==> src/rtl/dcache_pkg.sv <==
// Shared dcache line/burst geometry, data typedefs and the line adaptor FSM states.
package dcache_pkg;

  localparam int LINE_W  = 256;
  localparam int BURST_W = 64;
  localparam int BEATS   = LINE_W / BURST_W;

  typedef logic [LINE_W-1:0]  line_t;
  typedef logic [BURST_W-1:0] burst_t;

  typedef enum logic [1:0] {
    IDLE,
    RD,
    WR,
    DONE
  } adaptor_state_e;

endpackage

==> src/rtl/dcache_line_adaptor.sv <==
// Gathers memory beats into a dcache line on fills and splits a line into beats on writebacks.
// Optional critical-word-first ordering is selected with `DCACHE_CRITICAL_WORD_FIRST_EN.
module dcache_line_adaptor
  import dcache_pkg::*;
#(
  parameter int s_offset = 5,
  parameter int s_burst  = 64
) (
  input  logic                        clk,
  input  logic                        rst,
  input  logic [31:0]                 address_i,
  input  logic                        read_i,
  input  logic                        write_i,
  input  logic [8*(2**s_offset)-1:0]  line_i,
  output logic [8*(2**s_offset)-1:0]  line_o,
  output logic                        resp_o,
  output logic [31:0]                 address_o,
  output logic                        read_o,
  output logic                        write_o,
  output logic [s_burst-1:0]          burst_o,
  input  logic [s_burst-1:0]          burst_i,
  input  logic                        resp_i
);

  localparam int line_w = 8 * (2 ** s_offset);
  localparam int beats  = line_w / s_burst;
  localparam int cnt_w  = $clog2(beats);

`ifdef DCACHE_CRITICAL_WORD_FIRST_EN
  localparam int addr_lsb = s_offset - cnt_w;
`else
  localparam int addr_lsb = s_offset;
`endif
  localparam logic [31:0] addr_mask = ~((32'd1 << addr_lsb) - 32'd1);

  adaptor_state_e      state, state_next;
  logic [cnt_w-1:0]    cnt;
  logic [cnt_w-1:0]    start_q;
  logic [cnt_w-1:0]    start_in;
  logic [cnt_w-1:0]    idx;
  logic [31:0]         addr_q;
  logic [line_w-1:0]   buffer;
  logic [line_w-1:0]   line_q;
  logic                last_beat;

`ifdef DCACHE_CRITICAL_WORD_FIRST_EN
  assign start_in = address_i[s_offset-1 -: cnt_w];
`else
  assign start_in = '0;
`endif

  // Beat index wraps naturally in cnt_w bits, giving the wrapped burst order.
  assign idx       = start_q + cnt;
  assign last_beat = resp_i && (cnt == cnt_w'(beats - 1));

  // NOTE: sequential state uses non-blocking assignments so every register
  // samples pre-edge values regardless of statement order.
  // NOTE: the line and write buffers are cleared on reset so an aborted fill
  // never leaves a partial line visible on line_o.
  always_ff @(posedge clk) begin
    if (rst) begin
      state   <= IDLE;
      cnt     <= '0;
      start_q <= '0;
      addr_q  <= '0;
      buffer  <= '0;
      line_q  <= '0;
    end else begin
      state <= state_next;
      case (state)
        IDLE: begin
          if (write_i) begin
            buffer  <= line_i;
            addr_q  <= address_i & addr_mask;
            start_q <= start_in;
            cnt     <= '0;
          end else if (read_i) begin
            addr_q  <= address_i & addr_mask;
            start_q <= start_in;
            cnt     <= '0;
          end
        end
        RD: begin
          if (resp_i) begin
            line_q[int'(idx)*s_burst +: s_burst] <= burst_i;
            cnt <= cnt + 1'b1;
          end
        end
        WR: begin
          if (resp_i) begin
            cnt <= cnt + 1'b1;
          end
        end
        default: ;
      endcase
    end
  end

  // NOTE: every combinational output gets a default first so no path infers a latch.
  always_comb begin
    state_next = state;
    case (state)
      IDLE: begin
        if (write_i)     state_next = WR;
        else if (read_i) state_next = RD;
      end
      RD:      if (last_beat) state_next = DONE;
      WR:      if (last_beat) state_next = DONE;
      DONE:    state_next = IDLE;
      default: state_next = IDLE;
    endcase
  end

  always_comb begin
    read_o    = 1'b0;
    write_o   = 1'b0;
    resp_o    = 1'b0;
    burst_o   = '0;
    address_o = addr_q;
    line_o    = line_q;
    case (state)
      RD:   read_o = 1'b1;
      WR: begin
        write_o = 1'b1;
        burst_o = buffer[int'(idx)*s_burst +: s_burst];
      end
      DONE: resp_o = 1'b1;
      default: ;
    endcase
  end

endmodule

==> config.mk <==
export PLATFORM = asap7
export DESIGN_NAME = dcache_line_adaptor
export DESIGN_NICKNAME = d
export VERILOG_FILES = /design/src/rtl/dcache_pkg.sv /design/src/rtl/dcache_line_adaptor.sv
export SDC_FILE = /design/constraint.sdc
export NUM_CORES = 1
export LEC_CHECK = 0
export ABC_AREA = 1
export CORE_MARGIN = 0.5
export CORE_UTILIZATION = 63
export CORNER = BC
export DETAILED_ROUTE_END_ITERATION = 12
export DONT_BUFFER_PORTS = 1
export PLACE_DENSITY = 0.81
export SYNTH_ARGS = -nofsm -noshare
export SYNTH_HDL_FRONTEND = slang
export SYNTH_SLANG_ARGS = --single-unit
==> constraint.sdc <==
# times in ps, capacitances in fF
create_clock -name clk -period 250 [get_ports clk]
set_clock_uncertainty 15 [all_clocks]
set_input_delay 50 -clock clk [delete_from_list [all_inputs] [get_ports clk]]
set_output_delay 50 -clock clk [all_outputs]
set_load 0.5 [all_outputs]
* Word-level counts from Yosys, hierarchy flattened
Cells that the tools add are included.
** Cells by class
- Shift-type cells :: 3
- $add $sub $neg :: 3
- Muxes and demuxes :: 15
- Eq/ne operators :: 7
- Reduce and logical (&&, ||, !) cells :: 10
** Operator list (count)
- bitwise mux 256 bit :: 1
- variable shift 64 x 33 -> 256 bit (first input constant) :: 1
- variable part select 256 x 9 -> 64 bit :: 1
- variable part select 64 x 33 -> 256 bit :: 1
- two-way mux 32 bit :: 2
- two-way mux 64 bit :: 1
- negator 8 -> 33 bit :: 1
- two-way mux 2 bit :: 6
- AND reduction 2 bit :: 4
- equality test 2 bit (second input constant) :: 3
- one-hot mux 2 bit (3 select lines) :: 1
- != test 2 x 1 -> 1 bit (second input constant) :: 2
- one-hot mux 2 bit (2 select lines) :: 1
- nonzero test 2 bit :: 2
- two-way mux 1 bit :: 3
- != test 3 bit (second input constant) :: 1
- AND reduction 3 bit :: 1
- adder 2 x 1 -> 2 bit (second input constant) :: 1
- adder 2 bit :: 1
- equality test 2 x 1 -> 1 bit (second input constant) :: 1
- logical NOT 2 bit :: 1
- OR reduction 2 bit :: 1
- logical AND 1 bit :: 1
** Storage, ports and cells
- Input port bits :: 357
- Register bits :: 550
- Output and inout port bits :: 355
- Word-level logic and storage cells :: 44

* Logic depth before layout (Yosys ltp)
Gate-level depths: netlist of the first run.
- Depth in word-level cells :: 4
- Depth in mapped cells :: 9
- Depth with buffers taken out :: 6

* Worst setup path after synthesis of the first run
OpenSTA, ideal clock, no wires.
- Path type :: register to output
- Start :: register cnt[0]
- End :: output burst_o[13]
- Stages on the path, launching flop included :: 7
- Buffers on the path :: 2
- Data arrival time :: 166.5 ps
- Setup slack :: 18.5 ps
- Cell sequence :: DFFHQNx1 -> INVx2 -> NAND2x1 -> BUFx3 -> BUFx2 -> OAI22x1 -> OA21x2
** On the way
- Word-level cells in the longest chain between the ends :: 3
** Ends and longest elaborated chain
- from (decl) :: RTL line dcache_line_adaptor.sv:37 : logic [cnt_w-1:0] cnt;
- from (signal assigned) :: RTL line dcache_line_adaptor.sv:86 : cnt <= cnt + 1'b1;
- from (signal assigned) :: RTL line dcache_line_adaptor.sv:91 : cnt <= cnt + 1'b1;
- adder 2 bit :: RTL line dcache_line_adaptor.sv:53 : assign idx = start_q + cnt;
- variable part select 256 x 9 -> 64 bit :: RTL line dcache_line_adaptor.sv:125 : burst_o = buffer[int'(idx)*s_burst +: s_burst];
- two-way mux 64 bit :: RTL line dcache_line_adaptor.sv:121 : case (state)
- to (decl) :: RTL line dcache_line_adaptor.sv:20 : output logic [s_burst-1:0] burst_o,
Every way passes these cells.

* Final worst setup path of the first run
- Start :: register cnt[1]
- End :: output burst_o[44]
Same word-level chain as after synthesis.

==> flow_summary.ini, run 1 <==
[worst_setup_path]
crit_family = buffers and inverters
crit_buf_inv = 3
path_cells = INVx3, NAND2x2, BUFx6f, BUFx12f, OAI22x1, OA21x2
cp_slowest_cell = DFFHQNx2
worstSetupStartpointType = flop
r2r_setup_slack_ps = -24
crit_arrival_ps = 241
reg2regPathDepth = 7
worstSetupPathType = flop to primary output
timing.rr.start = state[0]
critPathCaptureType = primary output
rr_endpoint = buffer[150]
required_ps = 185
path_max_fanout = 11
cpPeakStageDelay_ps = 53

[cells_and_area]
ff_latch_area_um2 = 158
multi_input_area_um2 = 177
nets = 4127
fillers = 1587
synthToLayoutAreaGrowth_pct = 29.2
final_layout_size_suffix_gt1_share_pct = 58.3
diodes = 0
final_util_pct = 82.3

[min_path]
hp-class = input port to flop
hold_start = line_i[127]
min_to = buffer[127]
min_path_cells = 3

[sta]
post-route-period-util_pct = 122
rsz0062_at_grt = true
final_max_slew_viol_count = 78
holdWs_ps = -20.2
setup_slack_ps = -56.0
period_needed_ps = 306
max_slew_margin_pct = -72.5
setup_viol = 156
finalHoldViolations = 135
worst_slew_pin_slew_ps = 552
fmax_mhz = 3270

[route]
drt_wl_total_um = 11900
avgViaCountPerCell = 7.94
firstDrtPassIters = 4
drt-initial-drc-count = 729
drc = 0
drtAntennaViolNets = 0
vias = 31508
routedWlPerCell_um = 3.01

[clock_network]
numCtsBuffers = 28
root_buffer = BUFx8
clk_pin_slew_ps = 22
htree_levels = 1
cts_num_sinks = 543
cts_tree = done
clock_path_buffers = 3
clock_latency_ps = 77

[floorplanning]
die_w_um = 25.2
die_y_um = 25.2
initial_core_util_pct = 63.7
io-pin-count = 712
rows = 89
coreArea_um2 = 580
dieArea_um2 = 636

[pwr]
p_leak_nw = 305
powerDensity_nw_per_um2 = 26300
p_total_mw = 12.6
peakVddDrop_mv = 9.67

[global_route]
grt_max_degree = 260
grt_pass1_wl_um = 13300
overflow = 0
grt_usage_pct = 16.2
grt_pass1_vias = 24144

[status]
violations = hold timing, slew limit, setup timing
outcome = finished, violations left

[yosys]
avgSynthCellArea_um2 = 0.141
syn-cell-area_um2 = 370
synth_cells = 2621
synth-seq-cells = 543
seq_area_frac_synth_pct = 42.8
synth.distinct_cells = 26
yosys_warnings = 1

[placed_design]
io_buffers = 0
place_congestion = 0.602
dp_hpwl_um = 5640

[flow_run]
drv_cap = 0
sequential cells by signal (all words and copies together), names as in the netlist:
name and count:
buffer 256, line_o 256, address_o 27, cnt 2
state 2
layout by cell type (no fill, tap or decap), drive strengths merged:
cell type / instances
DFFHQN: 543
NAND2: 12
NAND3: 2
INV: 304
OA21: 374
NOR3: 1
CKINVDC: 1
OAI22: 128
AND2: 258
BUF: 1377
TIELO: 5
NOR2: 262
XOR2: 1
AOI21: 262
OAI21: 260
AND3: 1
worst reg2reg max path, stage by stage (launching register included):
cell and delay (ps):
DFFHQNx2 44, BUFx3 20, AND3x4 27, INVx6 13, BUFx24 31, AOI21x1 80, OA21x2 22, BUFx2 15
cell usage after synthesis (all sizes together):
cell type	number	area (um^2)
NOR2	262	32.8
DFFHQN	543	158
OAI21	260	30.3
AOI21	262	30.6
OA21	374	38.2
OAI22	128	18.7
NAND2	12	1.34
AND3	1	0.204
BUF	219	22.7
NOR3	1	0.160
INV	297	13.1
NAND3	2	0.321
TIELO	1	0.0437
XOR2	1	0.160
AND2	258	22.7
through the flow:
stage	worst slack (ps)	hold WS (ps)	instance area [um^2]	TNS, ps	instances
final	-56.0	-20.2	477	-4589	3969
after global routing	-62.8	-21.8	477	-3862	3969
after CTS	-49.1	-42.1	421	-3019	3273
after detailed placement	13.3	32.4	365	0	2655
after global placement	14.3	32.9	365	0	2655
after floorplan	18.5	31.8	370	0	2625
layer usage:
metal	routed length (um)	share of wire, %	track usage, %	up-vias
M3	5990	50	32.9	3627
M1	-	-	-	10813
M5	706	5.9	5.19	22
M4	1990	17	8.30	708
M2	3230	27	33.1	16336
M6	9	0.075	0	2
M7	6	0.050	0	-
worst max path at each step:
stage | start | to | cells after the start
5_1_grt | cnt[1] | burst_o[44] | 6
3_5_place_dp | cnt[1] | burst_o[16] | 5
3_3_place_gp | cnt[1] | burst_o[16] | 5
4_1_cts | cnt[1] | burst_o[8] | 6
2_1_floorplan | cnt[0] | burst_o[13] | 6
6_report | cnt[1] | burst_o[44] | 6
cell families after synthesis:
family,Yosys count,synth area share (%)
AO/OA/AOI/OAI,1024,31.9
XOR/XNOR,1,0.0434
buffers and inverters,516,9.67
flip-flops,543,42.8
other,1,0.0118
AND/OR/NAND/NOR,536,15.6
report_power, final:
group / switching, mW / internal [mW]
sequential: 0.618 / 4.45
combinational: 2.48 / 2.57
clock: 1.22 / 1.23
area by class of cell:
class,count,area share [%]
Multi-Input combinational cell,1561,37.1
Sequential cell,543,33.2
Timing Repair Buffer,1334,23.3
Inverter,297,2.78
Clock buffer,43,2.28
Tap cell,178,1.09
Clock inverter,8,0.208
Tie cell,5,0.0458
timing repair:
item                       CTS  global route
hold endpoints to repair   543           362
resized for setup           36            62
pin swaps                   22            23
hold buffers               546           663
setup buffers               13            19
setup endpoints to repair   65           196
cloned                       8            14
(Power assumes the default switching activity.)
==> inputs of run 2 (changes only) <==
--- a/config.mk
+++ b/config.mk
@@ -6,7 +6,7 @@
 export NUM_CORES = 1
 export LEC_CHECK = 0
 export ABC_AREA = 1
-export CORE_MARGIN = 0.5
+export CORE_MARGIN = 3
 export CORE_UTILIZATION = 63
 export CORNER = BC
 export DETAILED_ROUTE_END_ITERATION = 12
==> flow_summary.ini, run 2 (synthesis gave the netlist of run 1 again) <==
[global_route]
grt_pass1_vias = 23892
grt_usage_pct = 13.1
grt_pass1_wl_um = 15000
overflow = 0
grt_max_degree = 134

[route]
drt_wl_total_um = 13100
vias = 30924
avgViaCountPerCell = 7.80
drc = 0
route.m4.wl_um = 2340
drt-initial-drc-count = 819
routedWlPerCell_um = 3.31
dr_wl_m3_um = 6260
top_layer = M6
firstDrtPassIters = 4
drt-m2-wl_um = 3500
drtAntennaViolNets = 0

[clock_network]
cts_num_sinks = 543
clock_latency_ps = 75
htree_levels = 1
clock_path_buffers = 3
numCtsBuffers = 28
root_buffer = BUFx8
clk_pin_slew_ps = 15
cts_tree = done

[min_path]
hp-class = input port to flop

[floorplanning]
coreArea_um2 = 575
initial_core_util_pct = 64.3
die_w_um = 30.2
die_y_um = 30.2
rows = 88
dieArea_um2 = 913
io-pin-count = 712

[cells_and_area]
layout_commonest_cell = BUFx2
layout_common_cells = BUFx2, DFFHQNx1, OA21x2
final_util_pct = 82.4
nets = 4124
ff_latch_area_um2 = 158
final_layout_size_suffix_gt1_share_pct = 58.1
fillers = 1569
multi_input_area_um2 = 176
synthToLayoutAreaGrowth_pct = 28.2
stdcell_count = 3963
diodes = 0

[worst_setup_path]
crit_arrival_ps = 239
cpPeakStageDelay_ps = 43
critPathCaptureType = primary output
path_cells = INVx1, NAND2x1, INVx2, BUFx10, OA21x2
worstSetupStartpointType = flop
crit_family = flip-flops
cp_slowest_cell = DFFHQNx2
worstSetupPathType = flop to primary output
crit_buf_inv = 3
path_max_fanout = 48
required_ps = 185

[sta]
setup_viol = 146
fmax_mhz = 3290
holdWs_ps = -30.5
period_needed_ps = 304
rsz0062_at_grt = true
worst_slew_pin_slew_ps = 245
finalHoldViolations = 131
setup_tns_ps = -4083
setup_slack_ps = -53.9
post-route-period-util_pct = 122
max_slew_margin_pct = 23.6
final_max_slew_viol_count = 0

[status]
outcome = finished, violations left
violations = hold timing, setup timing

[pwr]
sw_frac_of_total_pct = 34.2
pwr-share-seq_pct = 40.3
p_int_mw = 8.27
peakVddDrop_mv = 11.2
powerDensity_nw_per_um2 = 26500
p_leak_nw = 295
power_frac_comb_pct = 39.4
pwr-share-clk_pct = 20.3
switchingPower_mw = 4.30

[placed_design]
io_buffers = 0
placedCellCount = 2664
dp_hpwl_um = 7530
place_congestion = 0.593

[flow_run]
drv_cap = 0
## run 2: cell types whose count changed in the layout (fill, tap and decap cells not counted), moves of 2 or more
cell     previous run  this run
BUFx2            1207      1213
BUFx4f             11         6
BUFx3              43        51
BUFx4               2         0
BUFx12f            19        14
AND2x4             26         3
INVx3              10         5
AND2x2            232       255
## run 2: layer usage
| layer | up-vias | GRT usage (%) |
|---|---|---|
| M4 | 697 | 9.45 |
| M1 | 10807 | - |
| M7 | - | 0 |
| M3 | 3347 | 24.8 |
| M2 | 16065 | 23.9 |
| M5 | 8 | 6.75 |
| M6 | 0 | 0 |
## run 2: path summary, 6_finish.rpt
| kind | start | endpoint | slack (ps) | cells after the start |
|---|---|---|---|---|
| setup / recovery | state[1] | burst_o[20] | -54 | 5 |
| hold / removal | line_i[233] | buffer[233] | -30 | 2 |
| setup reg to reg | state[0] | buffer[226] | -13 | 7 |
| hold reg to reg | line_o[248] | line_o[248] | 33 | 2 |
## run 2: power by group through the flow
| stage | clock network (mW) | registers [mW] | logic [mW] |
|---|---|---|---|
| after detailed placement | 0 | 5.13 | 3.56 |
| final | 2.56 | 5.06 | 4.95 |
| after global routing | 2.61 | 5.08 | 5.06 |
| after floorplan | 0 | 5.06 | 3.32 |
| after global placement | 0 | 5.11 | 3.52 |
| after CTS | 2.51 | 5.00 | 4.14 |
## run 2: repair_timing
item | 4_1_cts | 5_1_grt
resized for setup | 23 | 24
endpoints found under the setup margin | 65 | 115
endpoints found under the hold margin | 543 | 412
hold buffers | 548 | 661
cloned | 4 | 7
setup buffers | 15 | 13
pin swaps | 10 | 49
## run 2: layout make-up
| type | count | share of cell area [%] |
|---|---|---|
| repair buffers | 1331 | 22.9 |
| flip-flops and latches | 543 | 33.4 |
| well taps | 176 | 1.08 |
| inverters | 297 | 2.78 |
| clock inverters | 4 | 0.142 |
| multi-input cells | 1561 | 37.1 |
| tie cells | 5 | 0.0462 |
| clock buffers | 46 | 2.52 |
## run 2: through the flow
stage          hold slack, ps  setup slack, ps  power [mW]  area, um^2
3_3_place_gp             32.8             9.70        8.63         365
2_1_floorplan            31.8             18.5        8.39         370
5_1_grt                 -34.8            -51.4        12.8         474
3_5_place_dp             32.7          -0.0657        8.69         365
6_report                -30.5            -53.9        12.6         474
4_1_cts                 -43.4            -43.9        11.7         421
==> inputs of run 3 (changes only) <==
--- a/config.mk
+++ b/config.mk
@@ -5,13 +5,12 @@
 export SDC_FILE = /design/constraint.sdc
 export NUM_CORES = 1
 export LEC_CHECK = 0
-export ABC_AREA = 1
 export CORE_MARGIN = 3
 export CORE_UTILIZATION = 63
 export CORNER = BC
 export DETAILED_ROUTE_END_ITERATION = 12
 export DONT_BUFFER_PORTS = 1
-export PLACE_DENSITY = 0.81
+export PLACE_DENSITY = 0.89
 export SYNTH_ARGS = -nofsm -noshare
 export SYNTH_HDL_FRONTEND = slang
 export SYNTH_SLANG_ARGS = --single-unit
==> flow_summary.ini, run 3 <==
[placed_design]
placed_area_um2 = 339
dp_hpwl_um = 7490
placedCellCount = 2666
dp_worst_setup_slack_ps = -5.97
io_buffers = 0
place_congestion = 0.627

[yosys]
synth_area_leaders = DFFHQNx1, OA211x2, NAND2x1, INVx1, BUFx2
yosys_warnings = 1
avgSynthCellArea_um2 = 0.130
synth.distinct_cells = 21
ys_top_cells_by_count = OA211x2, DFFHQNx1, NAND2x1
netlist.area_leader.share_pct = 46.2
syn-cell-area_um2 = 342
synth_most_common_cell = OA211x2
ys.flop_type = DFFHQNx1
synth-seq-cells = 543
synth_cells = 2640
synth_top_area_cell = DFFHQNx1
async_flop_share_pct = 0
seq_area_frac_synth_pct = 46.2

[worst_setup_path]
path_max_fanout = 15
crit_family = flip-flops
timing.rr.start = state[1]
critPathCaptureType = primary output
worstSetupStartpointType = flop
worstSetupPathType = flop to primary output
crit_arrival_ps = 246
cpPeakStageDelay_ps = 61
crit_buf_inv = 2
cp_slowest_cell = DFFHQNx3
path_cells = BUFx12f, BUFx6f, NAND2x1, OA211x2, OA21x2
critPathLaunch = cnt[0]
required_ps = 185

[cells_and_area]
layout_common_cells = BUFx2, OA211x2, DFFHQNx1
layout_commonest_cell = BUFx2
synthToLayoutAreaGrowth_pct = 29.7
fin_area_um2 = 444
final_util_pct = 83.1
final_layout_size_suffix_gt1_share_pct = 56.4
fillers = 1258
nets = 4101
stdcell_count = 3933
diodes = 0

[pwr]
powerDensity_nw_per_um2 = 17400
p_int_mw = 5.64
p_total_mw = 7.73
pwr-share-clk_pct = 32.4
pwr-share-seq_pct = 47.2
p_leak_nw = 289
peakVddDrop_mv = 8.81
power_frac_comb_pct = 20.4
switchingPower_mw = 2.09
sw_frac_of_total_pct = 27.0

[floorplanning]
die_y_um = 29.3
coreArea_um2 = 534
initial_core_util_pct = 64.1
die_w_um = 29.3
rows = 85
io-pin-count = 712
dieArea_um2 = 859

[sta]
holdWs_ps = -6.79
setup_tns_ps = -3603
fmax_mhz = 3220
final_max_slew_viol_count = 88
setup_viol = 118
post-route-period-util_pct = 124
period_needed_ps = 311
setup_slack_ps = -61.0
finalHoldViolations = 17
rsz0062_at_grt = true
worst_slew_pin_slew_ps = 502
max_slew_margin_pct = -56.9

[route]
drtAntennaViolNets = 0
firstDrtPassIters = 5
drc = 0
routedWlPerCell_um = 3.83
avgViaCountPerCell = 8.77
drt_wl_total_um = 15100
drt-initial-drc-count = 1552
vias = 34498

[clock_network]
root_buffer = BUFx8
cts_num_sinks = 543
htree_levels = 1
clock_latency_ps = 75
clk_pin_slew_ps = 20
clock_path_buffers = 3
numCtsBuffers = 26
cts_tree = done

[global_route]
grt_max_degree = 132
grt_pass1_wl_um = 16600
grt_usage_pct = 15.5
overflow = 0
grt_pass1_vias = 25109

[status]
outcome = finished, violations left
violations = hold timing, slew limit, setup timing

[flow_run]
drv_cap = 0

[min_path]
hold_start = address_i[10]
hp-class = input port to flop
-- run 3: cell count changes after synthesis, moves of 251 or more --
cell     before  now
OA211x2       0  669
OA21x2      374   67
OAI21x1     260    1
AOI21x1     262    1
NAND2x1       7  541
AND2x2      255    4
-- run 3: what timing repair did --
item                       4_1_cts  5_1_grt
pin swaps                        1       12
cloned                           1        6
setup buffers                    4        9
setup endpoints to repair       65      123
hold endpoints to repair       543      368
hold buffers                   545      656
gates resized for setup         14       46
-- run 3: path summary, 6_finish.rpt --
| check | depth (start not counted) | slack, ps | endpoint |
|---|---|---|---|
| worst min register to register | 2 | 42 | line_o[204] |
| worst max-delay path | 5 | -61 | burst_o[32] |
| worst max register to register | 9 | -7 | buffer[34] |
| worst min-delay path | 3 | -7 | address_o[10] |
-- run 3: cells by family (layout without fill, tap and decap cells) --
logic type | count (synthesis) | count (layout) | share of synthesized area, %
AOI/OAI and AO/OA | 871 | 871 | 28.2
buffers and inverters | 667 | 1785 | 11.2
DFF | 543 | 543 | 46.2
other | 1 | 5 | 0.0128
and+or+nand+nor | 558 | 559 | 14.3
-- run 3: power groups by stage --
stage | sequential, mW | combinational (mW) | clock, mW
6_report | 3.65 | 1.58 | 2.50
3_5_place_dp | 3.74 | 0.911 | 0
3_3_place_gp | 3.73 | 0.897 | 0
4_1_cts | 3.63 | 1.16 | 2.43
2_1_floorplan | 3.72 | 0.846 | 0
5_1_grt | 3.65 | 1.59 | 2.54
-- run 3: worst register-to-register path, stage delays in order (launching register included) --
cell and delay, ps:
DFFHQNx2 46, INVx3 9, BUFx3 15, BUFx3 14
OR3x4 34, BUFx6f 20, BUFx6f 37, NAND2x1 21
OA211x2 22, BUFx2 15
-- run 3: layout make-up --
| class | instances | area (um^2) | share of cell area (%) |
|---|---|---|---|
| Clock buffer | 41 | 11.2 | 2.52 |
| Tie cell | 5 | 0.219 | 0.0493 |
| Clock inverter | 6 | 1.04 | 0.233 |
| Sequential cell | 543 | 158 | 35.7 |
| Timing Repair Buffer | 1320 | 104 | 23.3 |
| Tap cell | 170 | 4.96 | 1.12 |
| Inverter | 418 | 18.4 | 4.14 |
| Multi-Input combinational cell | 1430 | 146 | 33.0 |
-- run 3: per-layer routing --
layer / routed length (um) / track usage (%)
M7: 26 / 0.0647
M6: 48 / 0.00709
M5: 1600 / 7.99
M4: 3230 / 10.9
M3: 6830 / 30.0
M2: 3340 / 27.7
